File: src/rtl/dm_cache_ctrl.sv
// dm_cache_ctrl: direct-mapped, write-back, write-allocate cache controller
// between a CPU load/store port and word-addressed main RAM.
//
// Ports:
//   clk, reset        rising-edge clock, asynchronous active-high reset
//   cpu_req/we/addr/wdata   CPU request (accepted while cpu_ready=1)
//   cpu_ready         controller idle, can accept a request
//   cpu_done          one-cycle completion pulse
//   cpu_rdata         read data, valid while cpu_done=1
//   hit               high with cpu_done when the first lookup hit
//   mem_req/we/addr/wdata   RAM word request (held until mem_ack)
//   mem_rdata, mem_ack      RAM read data and word-complete strobe
//   hit_count, miss_count   request statistics, only with CACHE_STATS_EN
//
// Optional build macro: CACHE_STATS_EN adds saturating hit/miss counters.
module dm_cache_ctrl #(
    parameter int ADDR_W = 32,
    parameter int DATA_W = 32,
    parameter int LINES  = 4,
    parameter int WORDS  = 4
) (
    input  logic              clk,
    input  logic              reset,
    input  logic              cpu_req,
    input  logic              cpu_we,
    input  logic [ADDR_W-1:0] cpu_addr,
    input  logic [DATA_W-1:0] cpu_wdata,
    output logic              cpu_ready,
    output logic              cpu_done,
    output logic [DATA_W-1:0] cpu_rdata,
    output logic              hit,
    output logic              mem_req,
    output logic              mem_we,
    output logic [ADDR_W-1:0] mem_addr,
    output logic [DATA_W-1:0] mem_wdata,
    input  logic [DATA_W-1:0] mem_rdata,
    input  logic              mem_ack
`ifdef CACHE_STATS_EN
    ,
    output logic [31:0]       hit_count,
    output logic [31:0]       miss_count
`endif
);

    localparam int OFF_W = $clog2(WORDS);
    localparam int IDX_W = $clog2(LINES);
    localparam int TAG_W = ADDR_W - IDX_W - OFF_W;

    typedef enum logic [1:0] {
        IDLE,
        COMPARE,
        WRITEBACK,
        REFILL
    } state_t;

    state_t state_q, state_d;

    logic [OFF_W-1:0]  cnt_q, cnt_d, cnt_nxt;
    logic              cnt_last;
    logic              we_q, we_d;
    logic [ADDR_W-1:0] addr_q, addr_d;
    logic [DATA_W-1:0] wdata_q, wdata_d;
    logic              miss_q, miss_d;
    logic [LINES-1:0]  valid_q, valid_d;
    logic [LINES-1:0]  dirty_q, dirty_d;

    logic              cpu_ready_q, cpu_ready_d;
    logic              cpu_done_q, cpu_done_d;
    logic              hit_q, hit_d;
    logic              mem_req_q, mem_req_d;
    logic              mem_we_q, mem_we_d;
    logic [ADDR_W-1:0] mem_addr_q, mem_addr_d;
    logic [DATA_W-1:0] mem_wdata_q, mem_wdata_d;

    // Tag and data storage carry no reset; valid bits guard them.
    logic [TAG_W-1:0]  tag_q  [LINES];
    logic [DATA_W-1:0] data_q [LINES][WORDS];

    logic              arr_we;
    logic [OFF_W-1:0]  arr_off;
    logic [DATA_W-1:0] arr_wdata;
    logic              tag_we;

    logic [OFF_W-1:0]  req_off;
    logic [IDX_W-1:0]  req_idx;
    logic [TAG_W-1:0]  req_tag;
    logic [TAG_W-1:0]  old_tag;
    logic              cmp_hit;

    logic [IDX_W-1:0]  lk_idx;
    logic [TAG_W-1:0]  lk_tag;
    logic              lk_hit;

    assign req_off = addr_q[OFF_W-1:0];
    assign req_idx = addr_q[OFF_W +: IDX_W];
    assign req_tag = addr_q[ADDR_W-1 -: TAG_W];
    assign old_tag = tag_q[req_idx];
    assign cmp_hit = valid_q[req_idx] && (old_tag == req_tag);

    // Lookup on the incoming address so that a hit's cpu_done can be
    // registered at acceptance and appear in the very next cycle.
    assign lk_idx = cpu_addr[OFF_W +: IDX_W];
    assign lk_tag = cpu_addr[ADDR_W-1 -: TAG_W];
    assign lk_hit = valid_q[lk_idx] && (tag_q[lk_idx] == lk_tag);

    assign cnt_nxt  = cnt_q + OFF_W'(1);
    assign cnt_last = (cnt_q == OFF_W'(WORDS - 1));

    always_comb begin
        state_d     = state_q;
        cnt_d       = cnt_q;
        we_d        = we_q;
        addr_d      = addr_q;
        wdata_d     = wdata_q;
        miss_d      = miss_q;
        valid_d     = valid_q;
        dirty_d     = dirty_q;
        cpu_ready_d = cpu_ready_q;
        cpu_done_d  = 1'b0;
        hit_d       = 1'b0;
        mem_req_d   = mem_req_q;
        mem_we_d    = mem_we_q;
        mem_addr_d  = mem_addr_q;
        mem_wdata_d = mem_wdata_q;
        arr_we      = 1'b0;
        arr_off     = req_off;
        arr_wdata   = wdata_q;
        tag_we      = 1'b0;

        unique case (state_q)
            IDLE: begin
                if (cpu_req) begin
                    we_d        = cpu_we;
                    addr_d      = cpu_addr;
                    wdata_d     = cpu_wdata;
                    miss_d      = 1'b0;
                    cpu_ready_d = 1'b0;
                    cpu_done_d  = lk_hit;
                    hit_d       = lk_hit;
                    state_d     = COMPARE;
                end
            end

            COMPARE: begin
                if (cmp_hit) begin
                    if (we_q) begin
                        arr_we           = 1'b1;
                        dirty_d[req_idx] = 1'b1;
                    end
                    cpu_ready_d = 1'b1;
                    state_d     = IDLE;
                end else begin
                    miss_d    = 1'b1;
                    cnt_d     = '0;
                    mem_req_d = 1'b1;
                    if (valid_q[req_idx] && dirty_q[req_idx]) begin
                        mem_we_d    = 1'b1;
                        mem_addr_d  = {old_tag, req_idx, {OFF_W{1'b0}}};
                        mem_wdata_d = data_q[req_idx][0];
                        state_d     = WRITEBACK;
                    end else begin
                        // Line contents are about to be overwritten.
                        valid_d[req_idx] = 1'b0;
                        mem_we_d         = 1'b0;
                        mem_addr_d       = {req_tag, req_idx, {OFF_W{1'b0}}};
                        state_d          = REFILL;
                    end
                end
            end

            WRITEBACK: begin
                if (mem_ack) begin
                    if (cnt_last) begin
                        dirty_d[req_idx] = 1'b0;
                        valid_d[req_idx] = 1'b0;
                        cnt_d            = '0;
                        mem_we_d         = 1'b0;
                        mem_addr_d       = {req_tag, req_idx, {OFF_W{1'b0}}};
                        state_d          = REFILL;
                    end else begin
                        cnt_d       = cnt_nxt;
                        mem_addr_d  = {old_tag, req_idx, cnt_nxt};
                        mem_wdata_d = data_q[req_idx][cnt_nxt];
                    end
                end
            end

            REFILL: begin
                if (mem_ack) begin
                    arr_we    = 1'b1;
                    arr_off   = cnt_q;
                    arr_wdata = mem_rdata;
                    if (cnt_last) begin
                        tag_we           = 1'b1;
                        valid_d[req_idx] = 1'b1;
                        dirty_d[req_idx] = 1'b0;
                        cnt_d            = '0;
                        mem_req_d        = 1'b0;
                        mem_we_d         = 1'b0;
                        // The re-compare always hits, so completion is
                        // known now and registered for the next cycle.
                        cpu_done_d       = 1'b1;
                        hit_d            = 1'b0;
                        state_d          = COMPARE;
                    end else begin
                        cnt_d      = cnt_nxt;
                        mem_addr_d = {req_tag, req_idx, cnt_nxt};
                    end
                end
            end

            default: begin
                state_d = IDLE;
            end
        endcase
    end

    always_ff @(posedge clk or posedge reset) begin
        if (reset) begin
            state_q     <= IDLE;
            cnt_q       <= '0;
            we_q        <= 1'b0;
            addr_q      <= '0;
            wdata_q     <= '0;
            miss_q      <= 1'b0;
            valid_q     <= '0;
            dirty_q     <= '0;
            cpu_ready_q <= 1'b1;
            cpu_done_q  <= 1'b0;
            hit_q       <= 1'b0;
            mem_req_q   <= 1'b0;
            mem_we_q    <= 1'b0;
            mem_addr_q  <= '0;
            mem_wdata_q <= '0;
        end else begin
            state_q     <= state_d;
            cnt_q       <= cnt_d;
            we_q        <= we_d;
            addr_q      <= addr_d;
            wdata_q     <= wdata_d;
            miss_q      <= miss_d;
            valid_q     <= valid_d;
            dirty_q     <= dirty_d;
            cpu_ready_q <= cpu_ready_d;
            cpu_done_q  <= cpu_done_d;
            hit_q       <= hit_d;
            mem_req_q   <= mem_req_d;
            mem_we_q    <= mem_we_d;
            mem_addr_q  <= mem_addr_d;
            mem_wdata_q <= mem_wdata_d;
        end
    end

    always_ff @(posedge clk) begin
        if (arr_we) begin
            data_q[req_idx][arr_off] <= arr_wdata;
        end
        if (tag_we) begin
            tag_q[req_idx] <= req_tag;
        end
    end

    assign cpu_ready = cpu_ready_q;
    assign cpu_done  = cpu_done_q;
    assign hit       = hit_q;
    assign mem_req   = mem_req_q;
    assign mem_we    = mem_we_q;
    assign mem_addr  = mem_addr_q;
    assign mem_wdata = mem_wdata_q;

    // Read data is only driven while a completion is being reported.
    assign cpu_rdata = (state_q == COMPARE && cpu_done_q) ?
                       data_q[req_idx][req_off] : '0;

`ifdef CACHE_STATS_EN
    logic [31:0] hit_cnt_q, hit_cnt_d;
    logic [31:0] miss_cnt_q, miss_cnt_d;

    always_comb begin
        hit_cnt_d  = hit_cnt_q;
        miss_cnt_d = miss_cnt_q;
        if (cpu_done_q) begin
            if (hit_q) begin
                if (hit_cnt_q != 32'hFFFF_FFFF) begin
                    hit_cnt_d = hit_cnt_q + 32'd1;
                end
            end else begin
                if (miss_cnt_q != 32'hFFFF_FFFF) begin
                    miss_cnt_d = miss_cnt_q + 32'd1;
                end
            end
        end
    end

    always_ff @(posedge clk or posedge reset) begin
        if (reset) begin
            hit_cnt_q  <= '0;
            miss_cnt_q <= '0;
        end else begin
            hit_cnt_q  <= hit_cnt_d;
            miss_cnt_q <= miss_cnt_d;
        end
    end

    assign hit_count  = hit_cnt_q;
    assign miss_count = miss_cnt_q;
`endif

endmodule

File: config.mk
export PLATFORM = asap7
export DESIGN_NAME = dm_cache_ctrl
export DESIGN_NICKNAME = d
export VERILOG_FILES = /design/src/rtl/dm_cache_ctrl.sv
export SDC_FILE = /design/constraint.sdc
export NUM_CORES = 1
export LEC_CHECK = 0
export ABC_AREA = 1
export BUFFER_PORTS_ARGS = -buffer_cell BUFx2_ASAP7_75t_R
export CELL_PAD_IN_SITES_DETAIL_PLACEMENT = 1
export CELL_PAD_IN_SITES_GLOBAL_PLACEMENT = 1
export CORE_ASPECT_RATIO = 1.5
export CORE_UTILIZATION = 50
export CORNER = WC
export CTS_BUF_LIST = BUFx2_ASAP7_75t_R BUFx4_ASAP7_75t_R BUFx8_ASAP7_75t_R
export DETAILED_ROUTE_END_ITERATION = 7
export GPL_TIMING_DRIVEN = 0
export HOLD_SLACK_MARGIN = 6.0
export PLACE_DENSITY_LB_ADDON = 0.12
export SLEW_MARGIN = 30
export SYNTH_ARGS = -nofsm -noshare
export SYNTH_HDL_FRONTEND = slang
export SYNTH_SLANG_ARGS = --single-unit
export TNS_END_PERCENT = 30
File: constraint.sdc
# times in ps, capacitances in fF
create_clock -name clk -period 1760 [get_ports clk]
set_input_delay 440 -clock clk [delete_from_list [all_inputs] [get_ports clk]]
set_output_delay 440 -clock clk [all_outputs]
set_load 3 [all_outputs]
==> results of run 1 <==
[report_power, final]
group	internal [mW]	switching, mW	leakage [nW]	total, mW
registers	0.750	0.115	2170	0.867
logic	0.617	1.28	4810	1.90
clock network	0.197	0.158	446	0.356
total	1.56	1.55	7430	3.12
[logic make-up after synthesis]
family	after synthesis
simple gates	1822
compound gates	1627
buf+inv	1277
flops	770
xor+xnor	16
other cells	1
[stage by stage]
| stage | util | std cells | area, µm² | setup slack [ps] | hold slack, ps |
|---|---|---|---|---|---|
| after global routing | 0.545 | 6463 | 766 | 313 | 84.8 |
| after detailed placement | 0.528 | 6291 | 742 | 509 | 82.8 |
| after floorplan | - | 5658 | 713 | 433 | 79.2 |
| final | 0.545 | 6463 | 766 | 339 | 82.1 |
| after CTS | 0.545 | 6463 | 766 | 345 | 82.8 |
| after global placement | 0.526 | 6285 | 740 | 10.8 | 82.0 |
[final timing paths]
kind	cells after the start	slack (ps)	from	end
min in group asynchronous	2	306	reset	mem_addr[9]$_DFFE_PP0P_
max	12	339	addr_q[2]$_DFFE_PP0P_	cpu_rdata[12]
min	1	82	mem_addr[13]$_DFFE_PP0P_	mem_addr[13]$_DFFE_PP0P_
max reg2reg	11	855	addr_q[2]$_DFFE_PP0P_	data_q[3][27]$_DFFE_PP_
min reg2reg	1	82	mem_addr[13]$_DFFE_PP0P_	mem_addr[13]$_DFFE_PP0P_
max in group asynchronous	6	1213	reset	cpu_ready$_DFFE_PP1P_
[layer usage]
metal  up-vias  routed length [µm]
M1       18800                   -
M2       31300                7690
M3        3429               13700
M4         680                2130
M5          27                1990
M6          25                   6
M7           -                 191
[sequential cells by signal (all words and copies together) (netlist names)]
name       cells
dirty_q        4
state_q        2
hit            1
mem_req        1
addr_q        32
data_q       512
mem_wdata     32
valid_q        4
tag_q        112
wdata_q       32
cnt_q          2
mem_addr      32
cpu_done       1
cpu_ready      1
mem_we         1
we_q           1
[worst max-delay path, cell delays in order (launching register included)]
cell and delay, ps:
DFFASRHQNx1 123, BUFx12f 50, BUFx12f 39, BUFx4f 45, NOR2x1 62, BUFx2 88
BUFx2 82, BUFx2 80, AO22x1 58, AOI221x1 52, AO21x1 54, AOI21x1 25
BUFx2 47
[area by class of cell]
class	instances	area, µm²
inverter	775	34.0
buffer	502	45.4
clock buffer	150	23.4
fill	9979	639
clock inverter	22	1.33
tap	426	12.4
tie	146	6.39
sequential	770	237
multi-input combinational	3465	389
timing repair buffer	207	16.6
[cells in the final DEF, fill, tap and decap left out, drive strengths merged, types with 3 or more instances in the layout]
master,netlist,layout
AND3,9,9
XNOR2,3,3
DFFASRHQN,146,146
OA21,72,72
OR3,26,26
NOR2,448,448
AOI22,5,5
AND2,69,69
DFFHQN,624,624
OR2,10,10
AOI21,77,77
NOR3,4,4
NAND2,703,703
TIEHI,1,146
AO22,134,134
AO21,423,423
OA22,9,9
OAI21,694,694
AO32,6,6
OAI22,42,42
XOR2,13,13
NAND3,546,546
AND4,6,6
BUF,502,859
AOI221,42,42
AO221,121,121
INV,775,797
==> impl_metrics.ini, run 1 <==
[setup_path]
critPathCaptureType = output port
arrival_ps = 981
crit_fanout = 10
crit_type = flip-flop to output port
start_kind = flip-flop
required_ps = 1320

[grt]
grt_start_max_net_pins = 28
use_m4 = 0.0386
grt_pass1_wl_mm = 34.5
overflow = 0
grt_busiest_layer = M3
gr-usage-m2 = 0.349
grtUsagem3 = 0.435
grt_usage = 0.191
grt_pass1_vias = 49200

[logic_synthesis]
netlist_instances = 5513
yosysMostFrequentCell = INVx1
async_flop_share = 0.190
synth_comb_area_leader = simple AND/OR/NAND/NOR gates
synth.area.top_cells = DFFHQNx1, NAND3x1, OAI21x1
synth_top_area_frac = 0.258
synth_xor_area_frac = 0.00363
synth-seq-cells = 770
synth-compound-area-share = 0.265
synthAdderAreaFrac = 0
syn_avg_cell_area_um2 = 0.128
ys.warnings.count = 1
yosysTopAreaCell = DFFHQNx1
ys_types = 38
yosysSeqAreaShare = 0.336
netlist_area_um2 = 706
synth_simple_gate_area_frac = 0.283
synth-main-ff-cell = DFFHQNx1
ys_top_cells_by_count = INVx1, NAND2x1, OAI21x1

[clock_tree]
cts.htree.levels = 3
tritoncts = built
postCtsHoldBufs = 0
path_clk_slew_ps = 23
insertion_delay_ps = 148
cts_setup_buffers = 0
root_buffer = BUFx8
clkSinkCount = 770
cts_resized = 0
cts_buffer_depth = 3
cts_inserted_buffers = 94

[layout]
drive_above_1_share = 0.175
diodes = 0
nNetsFinal = 6062
syn_to_final_growth_pct = 8.51

[place]
gp_congestion = 0.656
dp_hpwl_mm = 19.7
io_buffer_count = 201

[floorplan]
die_area_mm2 = 0.00157
die_h_um = 48.0
initial_core_util = 0.503
design.core.area_mm2 = 0.00141
io_pins = 202
die_w_um = 32.7
rows = 170

[worst_hold_path]
hp-class = flip-flop to flip-flop

[sta]
setup_viol = 0
fmax_ghz = 0.704
worstMarginPinSlew_ps = 209
slew_viol_final = 0
slew_headroom = 0.347
fin_crit_sh = 0.807
skew_ps = 11.6
grt_setup_unrepaired = false
tns_ps = 0
hold_viol = 0
min_period_ps = 1421

[route]
ant_nets = 0
drt-total-wl_mm = 25.7
drc = 0
first_pass_iters = 4
via_per_inst = 8.41
drt-wirelength-per-cell_um = 3.97
drt_iter0_drc = 988
vias = 54300

[power_and_ir_drop]
design_power_total_mw = 3.12
ir_drop_mv = 1.19
power.density_mw_per_mm2 = 4070
power.leakage_nw = 7430

[flow_run]
cap_violations = 0

[status]
status = finished clean
(Power assumes the default switching activity.)
==> inputs of run 2 (changes only) <==
CORE_UTILIZATION = 46   (was 50)
clock period = 1170 ps   (was 1760 ps; I/O delays follow)
==> run 2 against run 1 <==
Against the previous run:
- register-to-register slack got worse by 570 ps
- routed wire length rose by 2.0%
- sequential power rose by 50%
- combinational power rose by 51%
- utilization fell by 4.3 points
- via count rose by 0.47%
- cell area barely moved
- die area rose by 8.2%
- largest cell class unchanged
- highest routed layer unchanged
==> impl_metrics.ini, run 2 (synthesized netlist as in run 1, its figures left out) <==
[clock_tree]
tritoncts = built
postCtsHoldBufs = 0
clkSinkCount = 770
path_clk_slew_ps = 23
cts.htree.levels = 3
insertion_delay_ps = 148
cts_inserted_buffers = 93
root_buffer = BUFx8
cts_buffer_depth = 3

[grt]
grt_start_max_net_pins = 37
grt_pass1_vias = 48800
grt_pass1_wl_mm = 35.1
grt_usage = 0.181
overflow = 0

[worst_hold_path]
hp-class = flip-flop to flip-flop
min_path_cells = 1

[floorplan]
initial_core_util = 0.463
die_area_mm2 = 0.00170
io_pins = 202
die_w_um = 34.0
die_h_um = 50.0
rows = 177
design.core.area_mm2 = 0.00153

[layout]
nNetsFinal = 6061
largest_reg_flops = 512
largestRegisters = data_q x512, tag_q x112
final_cell_mix = INVx1, NAND2x1, OAI21x1
drive_above_1_share = 0.176
diodes = 0
syn_to_final_growth_pct = 8.56
final_util = 0.503
largest-register = data_q
layout_commonest_cell = INVx1

[place]
gp_congestion = 0.654
io_buffer_count = 201
dp_hpwl_mm = 20.2

[setup_path]
start_kind = flip-flop
reg2reg_depth = 17
crit_fanout = 10
path_cells = BUFx12f, BUFx12f, BUFx4f, NOR2x2, BUFx6f, BUFx3, AO22x1, AO221x1, INVx1, AO21x1, AOI21x1, BUFx3
slowest_delay_ps = 120
required_ps = 878
crit_slowest_cell = DFFASRHQNx1
arrival_ps = 866
crit_type = flip-flop to output port
critPathCaptureType = output port

[route]
via_per_inst = 8.43
ant_nets = 0
first_pass_iters = 6
drc = 0
drt-total-wl_mm = 26.2
vias = 54600
drt_iter0_drc = 892
drt-wirelength-per-cell_um = 4.05

[status]
status = finished clean

[power_and_ir_drop]
switchingPower_mw = 2.33
power.density_mw_per_mm2 = 6130
swShare = 0.497
internal_power_mw = 2.35
power_frac_clock = 0.112
ir_drop_mv = 2.12
combPwrFrac = 0.610
power.leakage_nw = 7440
design_power_total_mw = 4.70
seqPwrFrac = 0.277

[sta]
slew_viol_final = 0
slew_headroom = 0.381
skew_ps = 12.7
grt_setup_unrepaired = true
min_period_ps = 1159
fin_crit_sh = 0.990
worstMarginPinSlew_ps = 198
fmax_ghz = 0.863
setup_viol = 0
hold_viol = 0

[flow_run]
cap_violations = 0
## run 2: cell types whose count changed in the layout (fill, tap and decap cells not counted), sizes merged
cell and delta:
BUF +5, INV -10
## run 2: critical path: cells and delay by family, from the launching register on
family / cells / cell delay (ps)
AOI/OAI and AO/OA: 4 / 209
buffers and inverters: 7 / 313
DFF: 1 / 120
and+or+nand+nor: 1 / 44
## run 2: timing repair
item	CTS	global route
resized for setup	26	14
setup buffers	2	1
pin swaps	0	1
setup endpoints to repair	32	25
## run 2: cell type report
| type | count | area [µm²] |
|---|---|---|
| multi-input combinational | 3465 | 390 |
| clock buffer | 155 | 23.3 |
| timing repair buffer | 208 | 16.1 |
| clock inverter | 12 | 0.802 |
| inverter | 775 | 34.0 |
| fill | 10500 | 759 |
| tap | 443 | 12.9 |
| tie | 146 | 6.39 |
| buffer | 501 | 46.0 |
| sequential | 770 | 237 |
## run 2: power by group through the flow
stage / logic (mW) / registers [mW] / clock network, mW
floorplan: 2.19 / 1.29 / 0
global placement: 2.79 / 1.32 / 0
detailed placement: 2.81 / 1.32 / 0
CTS: 2.83 / 1.30 / 0.526
global route: 2.94 / 1.32 / 0.548
finish: 2.87 / 1.30 / 0.528
## run 2: worst paths after layout
path / startpoint / end / slack [ps]
setup / recovery: addr_q[2]$_DFFE_PP0P_ / cpu_rdata[6] / 11
hold / removal: mem_addr[25]$_DFFE_PP0P_ / mem_addr[25]$_DFFE_PP0P_ / 82
setup reg to reg: addr_q[2]$_DFFE_PP0P_ / mem_wdata[5]$_DFFE_PP0P_ / 287
hold reg to reg: mem_addr[25]$_DFFE_PP0P_ / mem_addr[25]$_DFFE_PP0P_ / 82
max in group asynchronous: reset / cpu_ready$_DFFE_PP1P_ / 768
min in group asynchronous: reset / mem_addr[3]$_DFFE_PP0P_ / 167
## run 2: routing by layer
layer  GRT usage  routed length, µm  vias up
M1             -                  -    18800
M5        0.0849               1910       13
M6      0.000182                 11        8
M4        0.0353               2010      684
M2         0.331               7980    31700
M3         0.420              14200     3293
M7       0.00338                 60        -
## run 2: through the flow
stage / hold WS [ps] / setup WS [ps] / instance area, µm² / instances / TNS [ps]
2_1_floorplan: 79.2 / 300 / 713 / 5658 / 0
3_3_place_gp: 81.8 / 49.2 / 740 / 6302 / 0
3_5_place_dp: 82.7 / 50.3 / 741 / 6306 / 0
4_1_cts: 82.8 / -2.67 / 766 / 6475 / -2.67
5_1_grt: 84.3 / -2.44 / 767 / 6475 / -2.44
6_report: 82.0 / 11.3 / 767 / 6475 / 0
==> inputs of run 3 (changes only) <==
CORE_UTILIZATION = 40   (was 46)
==> run 3 against run 2 <==
Against the previous run:
- utilization shrank 6.5 points
- critical endpoint is now cpu_rdata[17]
- routed wire length grew 4.7%
- final cell count rose by 0.77%
- die area up 14%
- critical path depth down 1
- largest cell class unchanged
- highest routed layer unchanged
- clock power is 2% higher
- cell area up 0.29%
- fmax increased by 0.67%
- via count down 0.42%
==> impl_metrics.ini, run 3 (synthesized netlist as in run 1, its figures left out) <==
[status]
status = finished clean

[clock_tree]
cts_buffer_depth = 3
root_buffer = BUFx8
tritoncts = built
cts_inserted_buffers = 97
path_clk_slew_ps = 24
cts.htree.levels = 3
clkSinkCount = 770
insertion_delay_ps = 148

[sta]
fmax_ghz = 0.869
slew_viol_final = 0
setup_viol = 0
tns_ps = 0
fin_crit_sh = 0.984
grt_setup_unrepaired = true
min_period_ps = 1151
worstMarginPinSlew_ps = 198
skew_ps = 12.7
hold_viol = 0
slew_headroom = 0.381

[route]
ant_nets = 0
drc = 0
via_per_inst = 8.33
drt-total-wl_mm = 27.4
drt-wirelength-per-cell_um = 4.20
drt_iter0_drc = 890
vias = 54400
first_pass_iters = 7

[floorplan]
die_h_um = 53.5
initial_core_util = 0.402
io_pins = 202
die_w_um = 36.3
design.core.area_mm2 = 0.00176
rows = 190
die_area_mm2 = 0.00194

[layout]
largest-register = data_q
final_cell_area_um2 = 769
final_cell_mix = INVx1, NAND2x1, OAI21x1
nNetsFinal = 6068
drive_above_1_share = 0.179
final_util = 0.438
multiInputGateArea_um2 = 390
seqCellArea_um2 = 237
largest_reg_flops = 512
diodes = 0
layout_commonest_cell = INVx1
fill_cells = 11400
layoutNonFillerInstCount = 6525
largestRegisters = data_q x512, tag_q x112
syn_to_final_growth_pct = 8.87

[grt]
grt_pass1_wl_mm = 36.4
overflow = 0
grt_start_max_net_pins = 39
grt_usage = 0.166
grt_pass1_vias = 48300

[setup_path]
critPathCaptureType = output port
crit_fanout = 10
start_kind = flip-flop
crit_type = flip-flop to output port
required_ps = 878
arrival_ps = 858

[power_and_ir_drop]
power.leakage_nw = 7460
design_power_total_mw = 4.73
power.density_mw_per_mm2 = 6150
ir_drop_mv = 2.04

[place]
place_area_um2 = 742
io_buffer_count = 201
gp_congestion = 0.643
dp_cells = 6339
dp_hpwl_mm = 21.1

[flow_run]
cap_violations = 0

[worst_hold_path]
hp-class = flip-flop to flip-flop
## run 3: repair_timing
| item | CTS | global route |
|---|---|---|
| pin swaps | 0 | 2 |
| setup buffers | 0 | 5 |
| hold buffers | 0 | 0 |
| setup endpoints to repair | 32 | 23 |
| gates resized for setup | 28 | 8 |
## run 3: metal layers
| layer | routed length [µm] | share of wire | up-vias | global-route usage |
|---|---|---|---|---|
| M7 | 3 | 0.00011 | - | 0 |
| M6 | 0 | 0 | 4 | 0 |
| M5 | 1500 | 0.055 | 4 | 0.0588 |
| M4 | 1660 | 0.060 | 532 | 0.0261 |
| M3 | 15200 | 0.56 | 2745 | 0.394 |
| M2 | 9040 | 0.33 | 32200 | 0.316 |
| M1 | - | - | 18900 | - |
## run 3: final timing paths
| kind | startpoint | to | slack (ps) | depth (start not counted) |
|---|---|---|---|---|
| max | addr_q[2]$_DFFE_PP0P_ | cpu_rdata[17] | 19 | 11 |
| min | mem_addr[25]$_DFFE_PP0P_ | mem_addr[25]$_DFFE_PP0P_ | 82 | 1 |
| max reg2reg | addr_q[2]$_DFFE_PP0P_ | mem_addr[24]$_DFFE_PP0P_ | 259 | 19 |
| min reg2reg | mem_addr[25]$_DFFE_PP0P_ | mem_addr[25]$_DFFE_PP0P_ | 82 | 1 |
| max in group asynchronous | reset | cpu_ready$_DFFE_PP1P_ | 751 | 5 |
| min in group asynchronous | reset | mem_wdata[29]$_DFFE_PP0P_ | 164 | 2 |
## run 3: area by class of cell
class	count	area share
plain buffers	500	0.0596
inverters	775	0.0443
multi-input cells	3465	0.507
clock inverters	30	0.00258
flip-flops and latches	770	0.309
well taps	476	0.0181
tie cells	146	0.00831
repair buffers	212	0.0215
clock buffers	151	0.0301
## run 3: per-stage QoR
step / setup slack [ps] / hold WS [ps]
3_3_place_gp: 59.6 / 82.2
6_report: 19.1 / 81.9
3_5_place_dp: 57.0 / 82.5
5_1_grt: -2.06 / 84.7
4_1_cts: 0.204 / 83.3
2_1_floorplan: 300 / 79.2
## run 3: report_power, final
part           leakage (nW)  switching [mW]  internal [mW]  total [mW]
clock                   450           0.246          0.295       0.541
combinational          4830            1.95          0.936        2.89
sequential             2170           0.160           1.13        1.29
total                  7460            2.36           2.36        4.73
## run 3: worst max-delay path: stages, from the launching register on
cell and delay [ps]:
DFFASRHQNx1 124, BUFx12f 51, BUFx12f 37, BUFx4f 47
NOR2x2 43, BUFx3 70, BUFx3 66, AOI221x1 72
AO21x1 52, AO21x1 40, AOI21x1 28, BUFx2 48
